File: src/rtl/uart_tx_arbiter_if.sv
// Requester and transmit-datapath signals shared by the UART transmit arbiter.
// slave is the arbiter side; master is the requester/datapath side.
interface uart_tx_arbiter_if #(
    parameter int N_REQ = 4,
    parameter int CNT_W = 16
);
    logic [N_REQ-1:0]   req_valid;
    logic [9*N_REQ-1:0] req_data;
    logic [N_REQ-1:0]   req_ready;
    logic               tx_load;
    logic [8:0]         tx_data;
    logic               tx_count;
    logic               busy;
    logic [2:0]         grant_id;
    logic               timeout_err;
    logic [CNT_W-1:0]   frame_cnt;

    modport master (
        output req_valid, req_data, tx_count,
        input  req_ready, tx_load, tx_data, busy, grant_id, timeout_err, frame_cnt
    );

    modport slave (
        input  req_valid, req_data, tx_count,
        output req_ready, tx_load, tx_data, busy, grant_id, timeout_err, frame_cnt
    );
endinterface

File: src/rtl/uart_tx_arbiter.sv
// Round-robin scheduler sharing one UART transmit datapath among N_REQ requesters,
// with inter-frame gap and a BUSY watchdog. Interface N_REQ/CNT_W must match.
//
// state   | meaning
// --------+-----------------------------------------------------------
// IDLE    | waiting for any req_valid; arbitrates on each edge
// LOAD    | one cycle: tx_load and req_ready to the winner
// BUSY    | waiting for a tx_count rising edge or the watchdog
// GAP     | GAP_CYCLES idle clocks before the next arbitration
module uart_tx_arbiter #(
    parameter int N_REQ          = 4,
    parameter int GAP_CYCLES     = 16,
    parameter int TIMEOUT_CYCLES = 200000,
    parameter int CNT_W          = 16
) (
    input  logic             clk,
    input  logic             reset_n,
    uart_tx_arbiter_if.slave bus
);
    localparam int TMO_W = (TIMEOUT_CYCLES > 1) ? $clog2(TIMEOUT_CYCLES) : 1;
    localparam int GAP_W = (GAP_CYCLES > 0) ? $clog2(GAP_CYCLES + 1) : 1;
    localparam logic [TMO_W-1:0] TMO_LOAD = TMO_W'(TIMEOUT_CYCLES - 1);
    localparam logic [GAP_W-1:0] GAP_LOAD = GAP_W'((GAP_CYCLES > 0) ? GAP_CYCLES - 1 : 0);

    localparam logic [1:0] ST_IDLE = 2'd0;
    localparam logic [1:0] ST_LOAD = 2'd1;
    localparam logic [1:0] ST_BUSY = 2'd2;
    localparam logic [1:0] ST_GAP  = 2'd3;
    localparam logic [1:0] ST_POST = (GAP_CYCLES > 0) ? ST_GAP : ST_IDLE;

    logic [1:0]       state;
    logic [2:0]       last_grant;
    logic [2:0]       grant_id;
    logic [8:0]       tx_data;
    logic [CNT_W-1:0] frame_cnt;
    logic [TMO_W-1:0] tmo_cnt;
    logic [GAP_W-1:0] gap_cnt;
    logic             tx_count_q;

    logic             done_rise;
    logic             tmo_hit;
    logic             hi_found;
    logic             lo_found;
    logic [2:0]       hi_id;
    logic [2:0]       lo_id;
    logic [8:0]       hi_data;
    logic [8:0]       lo_data;
    logic [2:0]       win_id;
    logic [8:0]       win_data;
    logic [N_REQ-1:0] ready_vec;

    assign done_rise = bus.tx_count & ~tx_count_q;
    assign tmo_hit   = (tmo_cnt == '0);

    // Descending scan: the last hit is the lowest index. "hi" is restricted to
    // indices above last_grant; if none, wrap to the lowest valid index overall.
    always_comb begin
        hi_found = 1'b0;
        lo_found = 1'b0;
        hi_id    = '0;
        lo_id    = '0;
        hi_data  = '0;
        lo_data  = '0;
        for (int i = N_REQ - 1; i >= 0; i--) begin
            if (bus.req_valid[i]) begin
                lo_found = 1'b1;
                lo_id    = 3'(i);
                lo_data  = bus.req_data[9*i +: 9];
                if (i > int'(last_grant)) begin
                    hi_found = 1'b1;
                    hi_id    = 3'(i);
                    hi_data  = bus.req_data[9*i +: 9];
                end
            end
        end
        win_id   = hi_found ? hi_id : lo_id;
        win_data = hi_found ? hi_data : lo_data;
    end

    always_comb begin
        ready_vec = '0;
        for (int i = 0; i < N_REQ; i++) begin
            ready_vec[i] = (state == ST_LOAD) && (grant_id == 3'(i));
        end
    end

    always_ff @(posedge clk or negedge reset_n) begin
        if (!reset_n) begin
            state      <= ST_IDLE;
            last_grant <= 3'(N_REQ - 1);
            grant_id   <= '0;
            tx_data    <= '0;
            frame_cnt  <= '0;
            tmo_cnt    <= '0;
            gap_cnt    <= '0;
            tx_count_q <= 1'b0;
        end else begin
            tx_count_q <= bus.tx_count;
            case (state)
                ST_IDLE: begin
                    if (lo_found) begin
                        tx_data    <= win_data;
                        grant_id   <= win_id;
                        last_grant <= win_id;
                        state      <= ST_LOAD;
                    end
                end
                ST_LOAD: begin
                    tmo_cnt <= TMO_LOAD;
                    state   <= ST_BUSY;
                end
                ST_BUSY: begin
                    // completion takes precedence over a coincident watchdog expiry
                    if (done_rise) begin
                        frame_cnt <= frame_cnt + 1'b1;
                        gap_cnt   <= GAP_LOAD;
                        state     <= ST_POST;
                    end else if (tmo_hit) begin
                        gap_cnt <= GAP_LOAD;
                        state   <= ST_POST;
                    end else begin
                        tmo_cnt <= tmo_cnt - 1'b1;
                    end
                end
                ST_GAP: begin
                    if (gap_cnt == '0) state <= ST_IDLE;
                    else               gap_cnt <= gap_cnt - 1'b1;
                end
                default: state <= ST_IDLE;
            endcase
        end
    end

    assign bus.req_ready   = ready_vec;
    assign bus.tx_load     = (state == ST_LOAD);
    assign bus.tx_data     = tx_data;
    assign bus.busy        = (state != ST_IDLE);
    assign bus.grant_id    = grant_id;
    assign bus.timeout_err = (state == ST_BUSY) && tmo_hit && !done_rise;
    assign bus.frame_cnt   = frame_cnt;
endmodule

File: src/flat_wrapper.sv
// flat-port wrapper written by rule: the top's interface ports become plain ports
module uart_tx_arbiter_flat 
#(
    parameter int N_REQ          = 4,
    parameter int GAP_CYCLES     = 16,
    parameter int TIMEOUT_CYCLES = 200000,
    parameter int CNT_W          = 16
)
  (clk, reset_n, bus_req_valid, bus_req_data, bus_tx_count, bus_req_ready, bus_tx_load, bus_tx_data, bus_busy, bus_grant_id, bus_timeout_err, bus_frame_cnt);
  uart_tx_arbiter_if #(.N_REQ(N_REQ), .CNT_W(CNT_W)) bus_i ();
  input  logic clk;
  input  logic reset_n;
  input wire logic [$bits(bus_i.req_valid)-1:0] bus_req_valid;
  input wire logic [$bits(bus_i.req_data)-1:0] bus_req_data;
  input wire logic [$bits(bus_i.tx_count)-1:0] bus_tx_count;
  output wire logic [$bits(bus_i.req_ready)-1:0] bus_req_ready;
  output wire logic [$bits(bus_i.tx_load)-1:0] bus_tx_load;
  output wire logic [$bits(bus_i.tx_data)-1:0] bus_tx_data;
  output wire logic [$bits(bus_i.busy)-1:0] bus_busy;
  output wire logic [$bits(bus_i.grant_id)-1:0] bus_grant_id;
  output wire logic [$bits(bus_i.timeout_err)-1:0] bus_timeout_err;
  output wire logic [$bits(bus_i.frame_cnt)-1:0] bus_frame_cnt;
  assign bus_i.req_valid = bus_req_valid;
  assign bus_i.req_data = bus_req_data;
  assign bus_i.tx_count = bus_tx_count;
  assign bus_req_ready = bus_i.req_ready;
  assign bus_tx_load = bus_i.tx_load;
  assign bus_tx_data = bus_i.tx_data;
  assign bus_busy = bus_i.busy;
  assign bus_grant_id = bus_i.grant_id;
  assign bus_timeout_err = bus_i.timeout_err;
  assign bus_frame_cnt = bus_i.frame_cnt;
  uart_tx_arbiter #(.N_REQ(N_REQ), .GAP_CYCLES(GAP_CYCLES), .TIMEOUT_CYCLES(TIMEOUT_CYCLES), .CNT_W(CNT_W)) u_core (.clk(clk), .reset_n(reset_n), .bus(bus_i));
endmodule
File: config.mk
export PLATFORM = asap7
export DESIGN_NAME = uart_tx_arbiter_flat
export DESIGN_NICKNAME = d
export VERILOG_FILES = /design/src/rtl/uart_tx_arbiter_if.sv /design/src/rtl/uart_tx_arbiter.sv /design/src/flat_wrapper.sv
export SDC_FILE = /design/constraint.sdc
export NUM_CORES = 1
export LEC_CHECK = 0
export ABC_AREA = 1
export BUFFER_PORTS_ARGS = -buffer_cell BUFx2_ASAP7_75t_R
export CAP_MARGIN = 20
export CORE_UTILIZATION = 52
export CORNER = TC
export DETAILED_ROUTE_END_ITERATION = 10
export PLACE_DENSITY = 0.78
export SYNTH_ARGS = -nofsm -noshare
export SYNTH_HDL_FRONTEND = slang
export SYNTH_SLANG_ARGS = --single-unit
File: constraint.sdc
# times in ps, capacitances in fF
create_clock -name clk -period 350 [get_ports clk]
set_input_delay 35 -clock clk [delete_from_list [all_inputs] [get_ports clk]]
set_output_delay 35 -clock clk [all_outputs]
set_load 2 [all_outputs]
==> flow_summary.json, run 1 <==
{
  "grt_overflow": 0,
  "rsz0062_at_grt": "yes",
  "wl_per_cell_um": 1.557,
  "max-cap-violations": 0,
  "crit_required_ps": 315,
  "syn_inst": 483,
  "min_period_ps": 342.6,
  "crit_type": "flip-flop to output pin",
  "routed_wl_um": 1118,
  "startpoint_type": "flip-flop",
  "stdcell_count": 718,
  "dp_hpwl_um": 894.5,
  "grt_pass1_wl_um": 1848,
  "setup_ws_ps": 7.445,
  "syn-mean-instance-area_um2": 0.1235,
  "dieArea_um2": 161.5,
  "hold_ws_ps": -0.6208,
  "htreeDepth": 2,
  "max_slew_margin": 0.5532,
  "cts.sinks": 55,
  "fin_skew_ps": 5.007,
  "ir_drop_v": 0.006135,
  "drive_above_1_share": 0.2813,
  "initial_utilization": 0.5325,
  "ant_nets": 0,
  "p_seq_frac": 0.291,
  "drtIter0Drc": 59,
  "min_path_type": "primary input to asynchronous set/reset pin",
  "setup_viol": 0,
  "final_nets": 682,
  "intPower_mw": 0.5440,
  "die_w_um": 12.71,
  "ctsLongestPathBuffers": 2,
  "drt-pass1-iter-count": 4,
  "synth_top_area_frac": 0.3495,
  "swShare": 0.4690,
  "clk_latency_ps": 60,
  "crit_arrival_ps": 308,
  "cts_root_buf": "BUFx4",
  "avgViaCountPerCell": 6.085,
  "portBuffers": 76,
  "finalSetupTns_ps": 0,
  "failed_checks": "hold timing",
  "crit_fanout": 3,
  "drc_errors": 0,
  "ys_warn_count": 1,
  "power_frac_clock": 0.098,
  "cts_buffers": 5,
  "ys_top_cells_by_area": "DFFASRHQNx1, NAND2x1, NOR2x1, AOI21x1, OAI21x1",
  "track_usage": 0.08437,
  "end_kind": "output pin",
  "ys_seq_elements": 55,
  "p_per_area_nw_per_um2": 14120,
  "finalWeightedCongestion": 0.5388,
  "place_inst": 690,
  "syn-cell-area_um2": 59.65,
  "yosysSeqAreaShare": 0.3495,
  "grt_pass1_vias": 4290,
  "die_h_um": 12.71,
  "antenna_cells": 0,
  "min_period_over_period": 0.9787,
  "ios": 78,
  "combinationalPowerShare": 0.610,
  "status": "finished, violations left",
  "yosys.area.top_type": "DFFASRHQNx1",
  "rows": 39,
  "regArea_um2": 20.85,
  "area_growth_pct": 21.63,
  "multi_input_area_um2": 34.00,
  "cts_tree": "done",
  "hold_viol_final": 2,
  "vias": 4369,
  "fill_cells": 606,
  "path_clk_slew_ps": 31,
  "yosysUniqueCellTypes": 28,
  "p_switching_mw": 0.4805,
  "max_freq_ghz": 2.919,
  "worst_slew_pin_slew_ps": 143.0,
  "grt_max_degree": 27,
  "drv_slew": 0,
  "leakage_nw": 51.57,
  "place_ws_ps": 25.54,
  "core_um2": 112.0
}
==> worst paths after layout <==
kind                                   start                     to  depth (start not counted)  slack [ps]
setup reg to reg           u_core.tmo_cnt[5]     u_core.tmo_cnt[15]                          9          34
hold reg to reg            u_core.gap_cnt[2]      u_core.gap_cnt[2]                          1          56
min in group clk            bus_req_data[27]  u_core.bus.tx_data[0]                          3         0.9
max in group asynchronous            reset_n      u_core.tmo_cnt[4]                          3         257
setup / recovery           u_core.tmo_cnt[5]        bus_timeout_err                          9           7
hold / removal                       reset_n      u_core.gap_cnt[1]                          2        -0.6
==> power groups by stage <==
stage / clock (mW) / sequential (mW) / combinational [mW]
floorplan: 0 / 0.303 / 0.484
global placement: 0 / 0.308 / 0.576
detailed placement: 0 / 0.311 / 0.585
CTS: 0.102 / 0.298 / 0.619
global route: 0.107 / 0.302 / 0.656
finish: 0.101 / 0.298 / 0.625
==> layout make-up <==
cell class	instances	area share
Timing Repair Buffer	107	0.1145
Sequential cell	55	0.2874
Multi-Input combinational cell	329	0.4686
Tie cell	56	0.03376
Inverter	85	0.05225
Clock buffer	6	0.009445
Clock inverter	2	0.002613
Tap cell	78	0.03135
==> layout by cell type, fill, tap and decap left out, types with 3 or more instances in the layout <==
cell,Yosys,routed
AO21x1,37,37
NAND3x1,3,3
NAND2x1,66,65
NAND2x2,10,11
AND3x1,17,17
OA21x2,19,19
DFFASRHQNx1,55,55
BUFx3,1,25
INVx1,82,82
BUFx4,0,5
AND2x2,15,15
OAI21x1,38,38
NOR2x1,51,50
OR3x1,3,3
BUFx2,9,80
XOR2x2,10,10
AO22x1,8,8
NOR3x1,4,4
AOI21x1,38,38
NOR2x2,4,5
TIEHIx1,1,55
==> timing repair <==
item / 4_1_cts / 5_1_grt
gates resized for setup: 1 / 2
pin swaps: 3 / 7
setup endpoints to repair: 1 / 1
hold buffers: 5 / 0
hold endpoints to repair: 25 / 0
setup buffers: 10 / 5
==> kinds of logic (layout without fill, tap and decap cells) <==
| group | after synthesis | count (layout) | share of synthesized area |
|---|---|---|---|
| XOR/XNOR | 10 | 10 | 0.02689 |
| flip-flops | 55 | 55 | 0.3495 |
| other | 2 | 56 | 0.001467 |
| buffers and inverters | 97 | 200 | 0.08091 |
| AND/OR/NAND/NOR | 177 | 177 | 0.2823 |
| AO/OA/AOI/OAI | 142 | 142 | 0.2589 |
==> through the flow <==
stage          hold slack (ps)  instance area [µm²]  utilization  power (mW)
2_1_floorplan            8.332                62.01            -      0.7862
3_3_place_gp             41.63                69.87       0.6237      0.8845
3_5_place_dp             41.99                69.87       0.6237      0.8958
4_1_cts                  2.023                72.04       0.6431       1.019
5_1_grt                 0.3120                72.55       0.6477       1.065
6_report               -0.6208                72.55       0.6477       1.024
==> routing by layer <==
layer	wire length [µm]	global-route usage
M2	400	0.1817
M3	565	0.1754
M4	108	0.02954
M5	44	0.02622
M6	0	0
M7	0	0
==> critical path, stage by stage, from the launching register on <==
cell	delay, ps
DFFASRHQNx1	75
NAND2x1	27
NOR2x1	21
NAND2x2	18
NOR3x1	19
NAND2x1	22
NOR2x1	15
NAND2x1	14
NOR2x1	12
BUFx3	22
==> flip-flops by register name, summed over array words and instances (netlist names) <==
| register | flops |
|---|---|
| u_core.tmo_cnt | 18 |
| u_core.bus.frame_cnt | 16 |
| u_core.bus.tx_data | 9 |
| u_core.gap_cnt | 5 |
| u_core.bus.grant_id | 2 |
| u_core.last_grant | 2 |
| u_core.state | 2 |
| u_core.tx_count_q | 1 |
==> synthesized netlist by cell type, drive strengths merged <==
library cell  count
AND2             15
AND3             17
AND4              1
AO21             37
AO22              8
AOI21            38
AOI211            2
BUF              12
DFFASRHQN        55
INV              85
NAND2            76
NAND3             3
NOR2             55
NOR3              4
OA21             19
OAI21            38
OR2               2
OR3               3
OR4               1
TIEHI             1
TIELO             1
XOR2             10
No activity file was read; power rests on OpenSTA's default activity.
==> run 2, diff against run 1 <==
PLACE_DENSITY = 0.76   (was 0.78)
==> flow_summary.json, run 2 (same netlist as run 1, synthesis figures left out) <==
{
  "die_h_um": 12.71,
  "dieArea_um2": 161.5,
  "core_um2": 112.0,
  "final_nets": 683,
  "vias": 4485,
  "p_per_area_nw_per_um2": 13930,
  "place_area_um2": 69.63,
  "path_cells": "NAND2x1 > NOR2x1 > NAND2x2 > NOR3x1 > NAND2x1 > NOR2x1 > NAND2x1 > NOR2x1 > BUFx3",
  "fin_skew_ps": 3.664,
  "ios": 78,
  "drtIter0Drc": 62,
  "top_register": "u_core.tmo_cnt",
  "antenna_cells": 0,
  "setup_viol": 0,
  "fill_cells": 640,
  "wl_per_cell_um": 1.583,
  "avgViaCountPerCell": 6.255,
  "failed_checks": "hold timing",
  "cts.sinks": 55,
  "final_cell_mix": "INVx1, BUFx2, NAND2x1",
  "routed_wl_um": 1135,
  "wl_m2_um": 421,
  "cts_root_buf": "BUFx4",
  "slowest_stage": "DFFASRHQNx1",
  "grt_pass1_wl_um": 1910,
  "stdcell_count": 717,
  "htreeDepth": 2,
  "grt_max_degree": 35,
  "path_clk_slew_ps": 29,
  "crit_type": "flip-flop to output pin",
  "grt_overflow": 0,
  "top_regs": "u_core.tmo_cnt: 18 flops, u_core.bus.frame_cnt: 16 flops, u_core.bus.tx_data: 9 flops",
  "totalPowerFinal_mw": 1.007,
  "max-cap-violations": 0,
  "min_period_over_period": 0.9677,
  "drive_above_1_share": 0.2801,
  "worst_slew_pin_slew_ps": 170.0,
  "finalWeightedCongestion": 0.5274,
  "drv_slew": 0,
  "hold_viol_final": 1,
  "rows": 39,
  "track_usage": 0.08721,
  "dp_hpwl_um": 888.4,
  "rsz0062_at_grt": "yes",
  "final_common_cell": "INVx1",
  "cts_tree": "done",
  "end_kind": "output pin",
  "largest_reg_flops": 18,
  "max_freq_ghz": 2.952,
  "wl_m4_um": 87,
  "clk_latency_ps": 59,
  "min_path_type": "primary input to asynchronous set/reset pin",
  "ir_drop_v": 0.005844,
  "max_stage_delay_ps": 73,
  "initial_utilization": 0.5325,
  "hold_ws_ps": -0.8579,
  "max_slew_margin": 0.4688,
  "startpoint_type": "flip-flop",
  "ant_nets": 0,
  "die_w_um": 12.71,
  "final_area_um2": 72.30,
  "utilization": 0.6455,
  "crit_required_ps": 315,
  "portBuffers": 76,
  "drc_errors": 0,
  "leakage_nw": 51.24,
  "route.m3.wl_um": 590,
  "cts_buffers": 5,
  "area_growth_pct": 21.22,
  "place_inst": 688,
  "status": "finished, violations left",
  "ctsLongestPathBuffers": 2,
  "crit_fanout": 3,
  "crit_arrival_ps": 304,
  "drt-pass1-iter-count": 2,
  "min_period_ps": 338.7,
  "grt_pass1_vias": 4418
}
-- run 2: cell types whose count changed in the layout (fill, tap and decap cells not counted) --
cell	change
BUFx6f	-1
INVx5	-1
BUFx8	-1
BUFx3	+2
-- run 2: final cells by class --
cell class,instances,area [µm²],area share
tap,78,2.274,0.03146
timing repair buffer,108,8.340,0.1153
tie,56,2.449,0.03388
sequential,55,20.85,0.2884
clock buffer,5,0.5103,0.007058
inverter,85,3.791,0.05243
clock inverter,1,0.08748,0.001210
multi-input combinational,329,34.00,0.4703
-- run 2: worst max-delay path: cells and delay by family, from the launching register on --
family	cells	cell delay, ps
buf+inv	1	22
flops	1	73
simple gates	8	149
-- run 2: power by group --
group / switching [mW] / internal (mW) / leakage (nW)
clock network: 0.0571 / 0.0277 / 0.699
registers: 0.0452 / 0.251 / 9.42
logic: 0.373 / 0.253 / 41.1
total: 0.475 / 0.531 / 51.2
-- run 2: stage by stage --
stage,hold WS (ps),TNS (ps),worst slack (ps)
floorplan,8.332,0,35.81
global placement,41.53,0,39.10
detailed placement,42.01,0,33.62
CTS,0.8132,0,0.01696
global route,1.277,-0.9459,-0.9459
finish,-0.8579,0,11.30
-- run 2: worst paths after layout --
path	endpoint	startpoint	slack [ps]	cells past startpoint
setup reg to reg	u_core.tmo_cnt[10]	u_core.tmo_cnt[5]	43	9
max in group asynchronous	u_core.bus.frame_cnt[13]	reset_n	252	2
min in group clk	u_core.tx_count_q	bus_tx_count	9	3
hold reg to reg	u_core.gap_cnt[2]	u_core.gap_cnt[2]	56	1
hold / removal	u_core.gap_cnt[1]	reset_n	-0.9	1
setup / recovery	bus_timeout_err	u_core.tmo_cnt[5]	11	9
-- run 2: routing by layer --
metal	track usage	share of wire	vias to the layer above
M1	-	-	1788
M2	0.1890	0.37	2449
M3	0.1876	0.52	209
M4	0.02515	0.077	39
M5	0.02269	0.031	0
M6	0	0	0
M7	0	0	-
-- run 2: timing repair --
item / 4_1_cts / 5_1_grt
endpoints found under the hold margin: 3 / 1
resized for setup: 2 / 1
hold buffers: 4 / 1
endpoints found under the setup margin: 1 / 1
pin swaps: 2 / 9
setup buffers: 8 / 10
